--- src/rtl/mealy_seq_ctrl_if.sv ---
// Host-side bus of the Mealy detector run controller: run request,
// captured stimulus and run results. The host drives through the master
// modport, and the controller uses the slave modport.
interface mealy_seq_ctrl_if #(
  parameter int PAT_W = 16,
  parameter int LEN_W = 8
);
  logic             start;
  logic [PAT_W-1:0] pattern;
  logic [LEN_W-1:0] run_len;
  logic             busy;
  logic             done;
  logic             err;
  logic             x_out;
  logic [1:0]       state_q;
  logic             y;
  logic [LEN_W-1:0] hit_cnt;

  modport master (
    output start, pattern, run_len,
    input  busy, done, err, x_out, state_q, y, hit_cnt
  );

  modport slave (
    input  start, pattern, run_len,
    output busy, done, err, x_out, state_q, y, hit_cnt
  );
endinterface

--- src/rtl/mealy_seq_ctrl.sv ---
// Run controller for the 2-bit T-flip-flop Mealy detector. It captures a
// stimulus pattern and a run length, shifts the pattern out LSB first for
// run_len cycles while advancing the toggle counter, and counts the cycles
// where the Mealy output y = x & q1 & ~q0 fires. Every output except y
// comes straight from a flop.
module mealy_seq_ctrl #(
  parameter int PAT_W = 16,
  parameter int LEN_W = 8
) (
  input  logic CLK,
  input  logic RST,
  mealy_seq_ctrl_if.slave bus
);

  typedef enum logic [1:0] {
    IDLE = 2'd0,
    RUN  = 2'd1,
    DONE = 2'd2
  } fsm_t;

  fsm_t             fsm_q,     fsm_d;
  logic [PAT_W-1:0] pat_reg_q, pat_reg_d;
  logic [LEN_W-1:0] remain_q,  remain_d;
  logic [1:0]       state_q,   state_d;
  logic [LEN_W-1:0] hit_cnt_q, hit_cnt_d;
  logic             busy_q,    busy_d;
  logic             done_q,    done_d;
  logic             err_q,     err_d;
  logic             x_out_q,   x_out_d;
  logic             y;

  // The Mealy output is derived combinationally from the registered stimulus bit and counter.
  assign y = x_out_q & state_q[1] & ~state_q[0];

  // Next-state logic. Each output is computed from the next FSM state so it
  // can be registered and still line up with the state it belongs to.
  always_comb begin
    fsm_d     = fsm_q;
    pat_reg_d = pat_reg_q;
    remain_d  = remain_q;
    state_d   = state_q;
    hit_cnt_d = hit_cnt_q;
    err_d     = bus.start && (fsm_q != IDLE);

    case (fsm_q)
      IDLE: begin
        if (bus.start) begin
          pat_reg_d = bus.pattern;
          remain_d  = bus.run_len;
          state_d   = 2'b00;
          hit_cnt_d = '0;
          fsm_d     = (bus.run_len == '0) ? DONE : RUN;
        end
      end
      RUN: begin
        state_d[0] = state_q[0] ^ x_out_q;
        state_d[1] = state_q[1] ^ (x_out_q & state_q[0]);
        hit_cnt_d  = hit_cnt_q + {{(LEN_W-1){1'b0}}, y};
        pat_reg_d  = {pat_reg_q[0], pat_reg_q[PAT_W-1:1]};
        remain_d   = remain_q - LEN_W'(1);
        if (remain_q == LEN_W'(1)) begin
          fsm_d = DONE;
        end
      end
      DONE: begin
        fsm_d = IDLE;
      end
      default: begin
        fsm_d = IDLE;
      end
    endcase

    busy_d  = (fsm_d != IDLE);
    done_d  = (fsm_d == DONE);
    x_out_d = (fsm_d == RUN) ? pat_reg_d[0] : 1'b0;
  end

  // State and registered outputs. Reset clears everything, including a run in progress.
  always_ff @(posedge CLK or posedge RST) begin
    if (RST) begin
      fsm_q     <= IDLE;
      pat_reg_q <= '0;
      remain_q  <= '0;
      state_q   <= 2'b00;
      hit_cnt_q <= '0;
      busy_q    <= 1'b0;
      done_q    <= 1'b0;
      err_q     <= 1'b0;
      x_out_q   <= 1'b0;
    end else begin
      fsm_q     <= fsm_d;
      pat_reg_q <= pat_reg_d;
      remain_q  <= remain_d;
      state_q   <= state_d;
      hit_cnt_q <= hit_cnt_d;
      busy_q    <= busy_d;
      done_q    <= done_d;
      err_q     <= err_d;
      x_out_q   <= x_out_d;
    end
  end

  assign bus.busy    = busy_q;
  assign bus.done    = done_q;
  assign bus.err     = err_q;
  assign bus.x_out   = x_out_q;
  assign bus.state_q = state_q;
  assign bus.y       = y;
  assign bus.hit_cnt = hit_cnt_q;

endmodule

--- src/flat_wrapper.sv ---
// flat-port wrapper written by rule: the top's interface ports become plain ports
module mealy_seq_ctrl_flat 
#(
  parameter int PAT_W = 16,
  parameter int LEN_W = 8
)
  (CLK, RST, bus_start, bus_pattern, bus_run_len, bus_busy, bus_done, bus_err, bus_x_out, bus_state_q, bus_y, bus_hit_cnt);
  mealy_seq_ctrl_if #(.PAT_W(PAT_W), .LEN_W(LEN_W)) bus_i ();
  input  logic CLK;
  input  logic RST;
  input wire logic [$bits(bus_i.start)-1:0] bus_start;
  input wire logic [$bits(bus_i.pattern)-1:0] bus_pattern;
  input wire logic [$bits(bus_i.run_len)-1:0] bus_run_len;
  output wire logic [$bits(bus_i.busy)-1:0] bus_busy;
  output wire logic [$bits(bus_i.done)-1:0] bus_done;
  output wire logic [$bits(bus_i.err)-1:0] bus_err;
  output wire logic [$bits(bus_i.x_out)-1:0] bus_x_out;
  output wire logic [$bits(bus_i.state_q)-1:0] bus_state_q;
  output wire logic [$bits(bus_i.y)-1:0] bus_y;
  output wire logic [$bits(bus_i.hit_cnt)-1:0] bus_hit_cnt;
  assign bus_i.start = bus_start;
  assign bus_i.pattern = bus_pattern;
  assign bus_i.run_len = bus_run_len;
  assign bus_busy = bus_i.busy;
  assign bus_done = bus_i.done;
  assign bus_err = bus_i.err;
  assign bus_x_out = bus_i.x_out;
  assign bus_state_q = bus_i.state_q;
  assign bus_y = bus_i.y;
  assign bus_hit_cnt = bus_i.hit_cnt;
  mealy_seq_ctrl #(.PAT_W(PAT_W), .LEN_W(LEN_W)) u_core (.CLK(CLK), .RST(RST), .bus(bus_i));
endmodule
--- config.mk ---
export PLATFORM = asap7
export DESIGN_NAME = mealy_seq_ctrl_flat
export DESIGN_NICKNAME = d
export VERILOG_FILES = /design/src/rtl/mealy_seq_ctrl_if.sv /design/src/rtl/mealy_seq_ctrl.sv /design/src/flat_wrapper.sv
export SDC_FILE = /design/constraint.sdc
export NUM_CORES = 1
export LEC_CHECK = 0
export ABC_AREA = 1
export BUFFER_PORTS_ARGS = -buffer_cell BUFx4_ASAP7_75t_R
export CAP_MARGIN = 10
export CORE_ASPECT_RATIO = 0.6
export CORE_UTILIZATION = 41
export CORNER = BC
export DETAILED_ROUTE_END_ITERATION = 8
export PLACE_DENSITY = 0.66
export SLEW_MARGIN = 0
export SYNTH_ARGS = -nofsm -noshare
export SYNTH_HDL_FRONTEND = slang
export SYNTH_SLANG_ARGS = --single-unit
--- constraint.sdc ---
# times in ps, capacitances in fF
create_clock -name CLK -period 190 [get_ports CLK]
set_input_delay 28.5 -clock CLK [delete_from_list [all_inputs] [get_ports CLK]]
set_output_delay 28.5 -clock CLK [all_outputs]
set_load 5 [all_outputs]
--- asap7_excerpts/config.mk ---
# Excerpt of asap7/config.mk
# A value set with ?= is a default, which the design's own settings replace.
export DONT_USE_CELLS          = *x1p*_ASAP7* *xp*_ASAP7*
export DONT_USE_CELLS          += SDF* ICG*
export MIN_ROUTING_LAYER       ?= M2
export MIN_CLK_ROUTING_LAYER   ?= M4
export MAX_ROUTING_LAYER       ?= M7
--- asap7_excerpts/tech.lef ---
# Excerpt of asap7/lef/asap7_tech_1x_201209.lef
LAYER M2
  TYPE ROUTING ;
  DIRECTION HORIZONTAL ;
  WIDTH 0.018 ;
  PITCH 0.045 0.036 ;
END M2
LAYER M3
  TYPE ROUTING ;
  DIRECTION VERTICAL ;
  PITCH 0.036 ;
  WIDTH 0.018 ;
END M3
LAYER M4
  TYPE ROUTING ;
  DIRECTION HORIZONTAL ;
  PITCH 0.048 ;
  WIDTH 0.024 ;
END M4
LAYER M5
  TYPE ROUTING ;
  DIRECTION VERTICAL ;
  PITCH 0.048 ;
  WIDTH 0.024 ;
END M5
LAYER M6
  TYPE ROUTING ;
  DIRECTION HORIZONTAL ;
  PITCH 0.064 ;
  WIDTH 0.032 ;
END M6
LAYER M7
  TYPE ROUTING ;
  DIRECTION VERTICAL ;
  PITCH 0.064 ;
  WIDTH 0.032 ;
  TYPE ROUTING ;
  DIRECTION VERTICAL ;
END M7
# Excerpt of asap7/lef/asap7sc7p5t_28_R_1x_220121a.lef
SITE asap7sc7p5t
  CLASS CORE ;
  SIZE 0.054 BY 0.270 ;
END asap7sc7p5t
--- asap7_excerpts/setRC.tcl ---
# Excerpt of asap7/setRC.tcl
# kohm/um and fF/um, for estimates until the routed wires are extracted.
set_layer_rc -layer M2 -resistance 4.62311E-02 -capacitance 1.84542E-01
set_layer_rc -layer M3 -resistance 3.63251E-02 -capacitance 1.53955E-01
set_layer_rc -layer M4 -resistance 2.03083E-02 -capacitance 1.89434E-01
set_layer_rc -layer M5 -resistance 1.93005E-02 -capacitance 1.71593E-01
set_layer_rc -layer M6 -resistance 1.18619E-02 -capacitance 1.76146E-01
set_layer_rc -layer M7 -resistance 1.25311E-02 -capacitance 1.47030E-01
set_wire_rc -signal -resistance 3.23151E-02 -capacitance 1.73323E-01
set_wire_rc -clock -resistance 5.13971E-02 -capacitance 1.44549E-01
--- asap7_excerpts/cells.lib ---
/* Excerpt of the cell library that the flow read, with its values unchanged. Cells: for some kinds
   of gate, the type with the most total area after synthesis. Some cells of the worst setup path
   after layout are included. Delay tables are given for some arcs of that path. The other tables
   are samples, cut to their first index points. All files have the units and conditions of the
   first. Everything else is left out. */
/* asap7/lib/NLDM/asap7sc7p5t_AO_RVT_FF_nldm_211120.lib.gz */
library (asap7sc7p5t_AO_RVT_FF_nldm_211120) {
  delay_model : table_lookup;
  capacitive_load_unit (1,ff);
  leakage_power_unit : "1pW";
  time_unit : "1ps";
  voltage_unit : "1V";
  input_threshold_pct_fall : 50;
  input_threshold_pct_rise : 50;
  nom_temperature : 0;
  nom_voltage : 0.77;
  output_threshold_pct_fall : 50;
  output_threshold_pct_rise : 50;
  slew_lower_threshold_pct_fall : 10;
  slew_lower_threshold_pct_rise : 10;
  slew_upper_threshold_pct_fall : 90;
  slew_upper_threshold_pct_rise : 90;
  operating_conditions (PVT_0P77V_0C) {
    process : 1;
    temperature : 0;
    voltage : 0.77;
  }
  power_lut_template (power_template_7x7_x1) {
    variable_1 : input_transition_time;
    variable_2 : total_output_net_capacitance;
  }
  cell (AO221x1_ASAP7_75t_R) {
    area : 0.1458;
    leakage_power () {
      value : 77.6341;
    }
    pin (Y) {
      direction : output;
      function : "(A1 * A2) + (B1 * B2) + (C)";
      internal_power () {
        related_pin : "C";
        when : "(!A1 * !A2 * !B1 * !B2)";
        rise_power (power_template_7x7_x1) {
          index_1 ("5, 10");
          index_2 ("0.72, 1.44, 2.88");
          values ( \
            "0.123873, 0.128835, 0.134348", \
            "0.120239, 0.124969, 0.129307" \
          );
        }
      }
    }
    pin (A1) {
      direction : input;
      capacitance : 0.524398;
      rise_capacitance : 0.51688;
      fall_capacitance : 0.524398;
    }
    pin (A2) {
      direction : input;
      capacitance : 0.490212;
      rise_capacitance : 0.487368;
      fall_capacitance : 0.490212;
    }
    pin (B1) {
      direction : input;
      capacitance : 0.570435;
      rise_capacitance : 0.570421;
      fall_capacitance : 0.570435;
    }
    pin (B2) {
      direction : input;
      capacitance : 0.537586;
      rise_capacitance : 0.537586;
      fall_capacitance : 0.532511;
    }
    pin (C) {
      direction : input;
      capacitance : 0.534412;
      rise_capacitance : 0.526688;
      fall_capacitance : 0.534412;
    }
  }
}
/* asap7/lib/NLDM/asap7sc7p5t_SIMPLE_RVT_FF_nldm_211120.lib.gz */
library (asap7sc7p5t_SIMPLE_RVT_FF_nldm_250407) {
  lu_table_template (delay_template_7x7) {
    variable_1 : input_net_transition;
    variable_2 : total_output_net_capacitance;
  }
  cell (AND3x1_ASAP7_75t_R) {
    area : 0.08748;
    cell_leakage_power : 64.4823;
    leakage_power () {
      value : 64.4823;
    }
    pin (Y) {
      direction : output;
      function : "(A * B * C)";
    }
    pin (A) {
      direction : input;
      capacitance : 0.653322;
      rise_capacitance : 0.652422;
      fall_capacitance : 0.653322;
    }
    pin (B) {
      direction : input;
      capacitance : 0.612447;
      rise_capacitance : 0.612447;
      fall_capacitance : 0.601276;
    }
    pin (C) {
      direction : input;
      capacitance : 0.645417;
      rise_capacitance : 0.645417;
      fall_capacitance : 0.633478;
    }
  }
  cell (NAND2x2_ASAP7_75t_R) {
    area : 0.1458;
    pin (Y) {
      direction : output;
      function : "(!A) + (!B)";
      timing () {
        related_pin : "A";
        timing_sense : negative_unate;
        timing_type : combinational;
        cell_rise (delay_template_7x7) {
          index_1 ("5, 10, 20, 40, 80, 160, 320");
          index_2 ("1.44, 2.88, 5.76, 11.52, 23.04, 46.08, 92.16");
          values ( \
            "7.70223, 9.71987, 13.6363, 21.3366, 36.6264, 67.135, 128.084", \
            "9.34862, 11.3785, 15.3199, 23.0438, 38.3531, 68.8662, 129.848", \
            "12.2252, 14.6549, 18.7669, 26.515, 41.8539, 72.3806, 133.367", \
            "16.3774, 19.5022, 24.8643, 33.517, 48.88, 79.4439, 140.475", \
            "22.4811, 26.5498, 33.5988, 44.9362, 62.9085, 93.5507, 154.657", \
            "31.7285, 37.1278, 46.3945, 61.2255, 84.9883, 121.485, 183.076", \
            "46.8582, 53.7978, 65.5195, 85.1937, 116.415, 164.683, 238.864" \
          );
        }
      }
    }
    pin (A) {
      direction : input;
      capacitance : 2.09909;
      rise_capacitance : 2.09909;
      fall_capacitance : 2.03619;
    }
    pin (B) {
      direction : input;
      capacitance : 2.22176;
      rise_capacitance : 2.21795;
      fall_capacitance : 2.22176;
    }
  }
  cell (NOR2x1_ASAP7_75t_R) {
    area : 0.08748;
    pin (Y) {
      direction : output;
      function : "(!A * !B)";
      timing () {
        related_pin : "B";
        timing_sense : negative_unate;
        timing_type : combinational;
        cell_fall (delay_template_7x7) {
          index_1 ("5, 10, 20, 40, 80, 160, 320");
          index_2 ("0.72, 1.44, 2.88, 5.76, 11.52, 23.04, 46.08");
          values ( \
            "5.76459, 7.58798, 11.061, 17.8188, 31.1867, 57.8425, 111.108", \
            "7.09374, 9.07232, 12.5792, 19.3799, 32.7821, 59.4597, 112.744", \
            "8.81029, 11.4265, 15.6103, 22.5113, 35.9617, 62.696, 115.993", \
            "11.1162, 14.5169, 20.0074, 28.5541, 42.3803, 69.1332, 122.453", \
            "14.1667, 18.6409, 25.8586, 37.1815, 54.4579, 82.1005, 135.469", \
            "18.2503, 24.149, 33.5791, 48.4299, 71.3225, 106.142, 161.47", \
            "23.5388, 31.4111, 43.8414, 63.4648, 93.5587, 139.744, 209.659" \
          );
        }
      }
    }
    pin (A) {
      direction : input;
      capacitance : 1.08944;
      rise_capacitance : 1.05275;
      fall_capacitance : 1.08944;
    }
    pin (B) {
      direction : input;
      capacitance : 1.10419;
      rise_capacitance : 1.10419;
      fall_capacitance : 1.10223;
    }
  }
}
/* asap7/lib/NLDM/asap7sc7p5t_SEQ_RVT_FF_nldm_220123.lib */
library (asap7sc7p5t_SEQ_RVT_FF_nldm_220123) {
  power_lut_template (passive_power_template_7x1) {
    variable_1 : input_transition_time;
  }
  cell (DFFASRHQNx1_ASAP7_75t_R) {
    area : 0.37908;
    leakage_power () {
      value : 190.671;
    }
    pin (QN) {
      direction : output;
      function : "IQN";
    }
    pin (CLK) {
      direction : input;
      capacitance : 0.503152;
      rise_capacitance : 0.503152;
      fall_capacitance : 0.502958;
      internal_power () {
        when : "(!D * !RESETN * !SETN * !QN)";
        rise_power (passive_power_template_7x1) {
          index_1 ("5, 10");
          values ( \
            "0.3345, 0.32966" \
          );
        }
      }
    }
    pin (D) {
      direction : input;
      capacitance : 0.623429;
      rise_capacitance : 0.623429;
      fall_capacitance : 0.620511;
    }
    pin (RESETN) {
      direction : input;
      capacitance : 0.802909;
      rise_capacitance : 0.802909;
      fall_capacitance : 0.800303;
    }
    pin (SETN) {
      direction : input;
      capacitance : 1.16446;
      rise_capacitance : 1.16211;
      fall_capacitance : 1.16446;
    }
    ff (IQN,IQNN) {
      clear : "!SETN";
      clocked_on : "CLK";
      next_state : "!D";
      preset : "!RESETN";
    }
  }
}
After elaboration in Yosys (flattened, before gate mapping)
Cells that the tools add are included.
{"block": "word_totals", "input_bits": 27, "regBits": 40, "out_inout_bits": 15}
{"block": "op_classes", "n_reduce_logical": 7, "n_eq_ne": 5, "bitwise": 6, "add_sub_neg": 2, "muxes": 13}
{"op": "16-bit one-hot mux with 2 select lines", "n": 1}
{"op": "8-bit one-hot mux with 2 select lines", "n": 2}
{"op": "16-bit 2-to-1 mux", "n": 1}
{"op": "8-bit 2-to-1 mux", "n": 2}
{"op": "8-bit by 1-bit adder with 8-bit output", "n": 1}
{"op": "8-bit by 1-bit equality test with 1-bit output, second input constant", "n": 1}
{"op": "8-bit logical NOT", "n": 1}
{"op": "2-bit 2-to-1 mux", "n": 4}
{"op": "2-bit one-hot mux with 2 select lines", "n": 2}
{"op": "8-bit by 1-bit subtractor with 8-bit output, second input constant", "n": 1}
{"op": "2-bit nonzero test", "n": 3}
{"op": "2-bit by 1-bit equality test with 1-bit output, second input constant", "n": 2}
{"op": "1-bit bitwise AND", "n": 3}
{"op": "2-bit equality test, second input constant", "n": 1}
{"op": "2-bit logical NOT", "n": 1}
{"op": "2-bit != test, second input constant", "n": 1}
{"op": "2-bit AND reduction", "n": 1}
{"op": "1-bit XOR", "n": 2}
{"op": "1-bit logical AND", "n": 1}
{"op": "1-bit 2-to-1 mux", "n": 1}
{"op": "1-bit NOT", "n": 1}

Depth between registers and ports, before layout
{"block": "logic_depth", "ltp_word": 6, "ltp_mapped": 7, "mapped_depth_nobuf": 7}

Least setup slack after synthesis
Ideal clock, no wire load.
{"block": "synth_timing", "kind": "reg2reg", "start": "register u_core.x_out_q, in the netlist u_core.bus.x_out", "end": "register u_core.hit_cnt_q[2], in the netlist u_core.bus.hit_cnt[2]", "stages_incl_launch_ff": 7, "arrival_ps": 147.4, "setup_slack_ps": 27.9, "n_path_buf": 0, "setup_time_ps": 14.7, "required_time_ps": 175.3, "cell_sequence": "DFFASRHQNx1 > INVx4 > NAND2x2 > NOR3x2 > AO21x1 > NAND2x1 > AO21x2"}
{"block": "synth_between", "elab_chain_cells": 4}
{"element": "start: declaration", "line_no": "mealy_seq_ctrl.sv:29", "source": "logic x_out_q, x_out_d;"}
{"element": "start signal: assignment", "line_no": "mealy_seq_ctrl.sv:99", "source": "x_out_q <= x_out_d;"}
{"element": "1-bit bitwise AND (2 in a row)", "line_no": "mealy_seq_ctrl.sv:33", "source": "assign y = x_out_q & state_q[1] & ~state_q[0];"}
{"element": "8-bit by 1-bit adder with 8-bit output", "line_no": "mealy_seq_ctrl.sv:58", "source": "hit_cnt_d = hit_cnt_q + {{(LEN_W-1){1'b0}}, y};"}
{"element": "8-bit one-hot mux with 2 select lines", "line_no": "mealy_seq_ctrl.sv:45", "source": "case (fsm_q)"}
{"element": "end signal: assignment", "line_no": "mealy_seq_ctrl.sv:95", "source": "hit_cnt_q <= hit_cnt_d;"}
{"element": "end: declaration", "line_no": "mealy_seq_ctrl.sv:25", "source": "logic [LEN_W-1:0] hit_cnt_q, hit_cnt_d;"}
Every way passes these cells.
A chain may end at the register's enable or synchronous reset.

Worst setup path after layout
{"block": "layout_timing", "start": "register u_core.state_q[0], in the netlist u_core.bus.state_q[0]", "end": "output port bus_y"}
{"block": "layout_between", "elab_chain_cells": 2}
{"element": "start: declaration", "line_no": "mealy_seq_ctrl.sv:24", "source": "logic [1:0] state_q, state_d;"}
{"element": "start signal: assignment", "line_no": "mealy_seq_ctrl.sv:94", "source": "state_q <= state_d;"}
{"element": "1-bit NOT", "line_no": "mealy_seq_ctrl.sv:33"}
{"element": "1-bit bitwise AND", "line_no": "mealy_seq_ctrl.sv:33"}
{"element": "end: declaration", "line_no": "flat_wrapper.sv:19", "source": "output wire logic [$bits(bus_i.y)-1:0] bus_y;"}
Every way passes these cells.

Cells and area after synthesis, for the excerpt's cell types
{"cell": "DFFASRHQNx1", "n": 39, "total_area_um2": 14.784}
{"cell": "AO221x1", "n": 17, "total_area_um2": 2.479}
{"cell": "AND3x1", "n": 21, "total_area_um2": 1.837}
{"cell": "NOR2x1", "n": 13, "total_area_um2": 1.137}
{"cell": "NAND2x2", "n": 3, "total_area_um2": 0.437}
{"cell": "other types (27)", "n": 129, "total_area_um2": 11.416}
{"cell": "total", "n": 222, "total_area_um2": 32.091}

Worst setup path after layout, arc by arc
Extracted parasitics: loads include the wires, and delays are computed at the effective capacitance, not at the whole load.
{"block": "layout_path_start", "kind": "reg2out", "launch_clk_at_ps": 41.1}
{"cell": "DFFASRHQNx1", "arc": "CLK to QN", "edges": "rise to fall", "wire_delay_in_ps": 0.0, "input_transition_ps": 16.1, "load_cap_fF": 4.11, "cell_delay_ps": 54.0, "t_out_ps": 95.1}
{"cell": "NAND2x2", "arc": "A to Y", "edges": "fall to rise", "wire_delay_in_ps": 0.3, "input_transition_ps": 34.2, "load_cap_fF": 4.90, "cell_delay_ps": 21.5, "t_out_ps": 116.9}
{"cell": "NOR2x1", "arc": "B to Y", "edges": "rise to fall", "wire_delay_in_ps": 0.3, "input_transition_ps": 25.5, "load_cap_fF": 1.48, "cell_delay_ps": 12.4, "t_out_ps": 129.5}
{"cell": "BUFx4", "arc": "A to Y", "edges": "fall to fall", "wire_delay_in_ps": 0.1, "input_transition_ps": 18.9, "load_cap_fF": 5.27, "cell_delay_ps": 25.5, "t_out_ps": 155.1}
{"block": "layout_path_end", "arrival_ps": 155.6, "required_time_ps": 161.5, "setup_slack_ps": 5.9}

==> metrics.yaml <==
crit_path_max_incr_delay_ps: 54
worstSkewPairLatency_ps: 42
nNetsFinal: 340
m3_length_um: 268
grt-ovfl-total: 0
dpl.hpwl_um: 484.2
critPathMaxFanout: 3
cts_sinks: 39
required_ps: 162
cp_cell_sequence: "NAND2x2 -> NOR2x1 -> BUFx4"
clock_skew_ps: 2.875
hold_path.class: "in -> reg"
yosysTopAreaCell: "DFFASRHQNx1"
htree_levels: 2
avgSynthCellArea_um2: 0.1446
pin_count: 42
crit_path_end_kind: "output port"
start_kind: "register"
setup_violations: 0
status: "finished clean"
reg2reg_depth: 7
viasPerCell: 6.560
r2r-start: "u_core.bus.done"
dr.max_layer_used: "M5"
core_area_um2: 76.91
synth_warnings: 1
crit_type: "reg -> out"
clk_pin_slew_ps: 17
drc: 0
power_density_nw_per_um2: 40200
synth_top_area_share_pct: 46.07
m2_length_um: 275
vdd_drop_max_mv: 7.335
cts-root-buf: "BUFx4"
rsz0062_at_grt: "false"
drtAntennaViolNets: 0
max_slew.worst_pin.slew_ps: 101.3
die_area_um2: 118.8
hp-start: "bus_run_len[3]"
area_growth_syn_to_layout_pct: 26.99
total_leakage_power_nw: 20.07
io_buffers: 41
die_w_um: 13.42
wl_um: 642
tns_ps: 0
drv_slew: 0
synth_cell_type_count: 32
synthCells: 222
gp_congestion: 0.5496
antenna_cells: 0
synth_area_leaders: "DFFASRHQNx1 (46%), AO221x1 (7.7%), AND3x1 (5.7%), INVx1 (5.5%), NOR2x1 (3.5%)"
fin_crit_ps: 184.1
dr.pass1.iters: 4
max-cap-violations: 0
max_freq_mhz: 5431
relSlewSlack_pct: 68.33
ctsResizeCount: 0
power.total_w: 0.001638
drive_gt1_share_pct: 29.94
synth_area_um2: 32.09
holdPathStages: 3
cts_tree: "done"
post_drt_wl_per_cell_um: 1.764
cts_made_buffers: 5
grt_pass1_vias: 2147
fp.dieH_um: 8.853
m4_length_um: 73
start_util_pct: 41.73
grt_max_degree: 40
period_share_pct: 96.90
grt_pass1_wl_um: 1027
cp_slowest_cell: "DFFASRHQNx1"
ys_ff_latch: 39
first_iter_violations: 64
arrival_ps: 156
cts_buffer_depth: 2
grt_usage_pct: 6.978
hold_viol: 0
vias: 2388
cp-startpoint: "u_core.bus.state_q[0]"
yosysSeqAreaShare_pct: 46.07
row_count: 25
-- Yosys cell counts (all sizes together) --
cell type / n
AO221: 17
NOR3: 1
OAI21: 9
NAND3: 3
BUF: 9
OR2: 1
AOI21: 4
AND4: 3
DFFASRHQN: 39
AND3: 22
AOI22: 5
TIEHI: 1
OAI22: 1
AND2: 8
AO32: 3
XOR2: 5
AO21: 6
OR4: 4
NAND2: 15
NOR2: 15
OA21: 4
AO22: 2
INV: 45
-- kinds of logic after synthesis --
logic type | share of synthesized area (%)
AO/OA/AOI/OAI | 20.04
XOR/XNOR | 2.499
buffers and inverters | 9.041
flip-flops | 46.07
other | 0.1363
AND/OR/NAND/NOR | 22.22
-- final cells by class --
cell class              count  area [um^2]
multi-input cells         128        14.36
well taps                  50        1.458
inverters                  45        2.100
flip-flops and latches     39        14.78
fillers                   400        36.16
tie cells                  39        1.706
repair buffers             55        5.453
clock buffers               8       0.8894
-- worst max-delay path, delay by kind of cell (launching register included) --
family | cells | cell delay (ps)
DFF | 1 | 54
and+or+nand+nor | 2 | 34
buffers and inverters | 1 | 25
-- registers in the layout (all words and copies together), names as in the netlist --
signal and count:
u_core.remain_q 8, u_core.bus.state_q 2, u_core.bus.hit_cnt 8, u_core.fsm_q 1
u_core.pat_reg_q 16, u_core.bus.x_out 1, u_core.bus.err 1, u_core.bus.busy 1
u_core.bus.done 1
-- final timing paths --
check,endpoint,slack (ps)
worst max-delay path,bus_y,6
min in group asynchronous,u_core.pat_reg_q[2],14
worst min register to register,u_core.bus.hit_cnt[1],46
max in group asynchronous,u_core.bus.busy,147
worst max register to register,u_core.bus.hit_cnt[2],12
worst min-delay path,u_core.remain_q[3],5
-- where the power goes --
group,switching (W),internal [W],leakage (nW)
combinational,0.000460,0.000404,15.0
clock,0.000100,0.000112,0.696
sequential,0.0000987,0.000463,4.34
total,0.000659,0.000979,20.1
-- repair_timing --
action	CTS	global route
endpoints found under the hold margin	0	1
setup buffers	0	1
hold buffers	0	1
endpoints found under the setup margin	0	1
-- per-stage QoR --
stage | area [um^2] | hold WS [ps] | util [%] | setup slack, ps | std cells
2_1_floorplan | 33.75 | 28.04 | - | 27.91 | 260
3_3_place_gp | 39.70 | 45.06 | 51.62 | 20.28 | 354
3_5_place_dp | 39.70 | 46.24 | 51.62 | 17.56 | 354
4_1_cts | 40.59 | 0.8549 | 52.78 | 4.532 | 362
5_1_grt | 40.75 | 3.301 | 52.99 | 1.071 | 364
6_report | 40.75 | 5.123 | 52.99 | 5.887 | 364
-- cells in the final DEF, fill, tap and decap left out, types with 5 or more instances in the layout --
cell | Yosys | routed
TIEHIx1 | 1 | 39
AND3x1 | 21 | 21
NAND2x1 | 12 | 12
OAI21x1 | 9 | 9
XOR2x2 | 5 | 5
DFFASRHQNx1 | 39 | 39
NOR2x1 | 13 | 13
BUFx3 | 2 | 12
INVx1 | 40 | 40
AO21x1 | 5 | 5
AO221x1 | 17 | 17
BUFx4 | 0 | 46
AND2x2 | 8 | 8
AOI22x1 | 5 | 5
-- layer usage --
layer  track usage [%]  vias to the layer above
M7                   0                        -
M3               10.81                      165
M4               2.670                       33
M2               18.67                     1299
M1                   -                      891
M6                   0                        0
M5               2.400                        0
No activity file was read; power rests on OpenSTA's default activity.
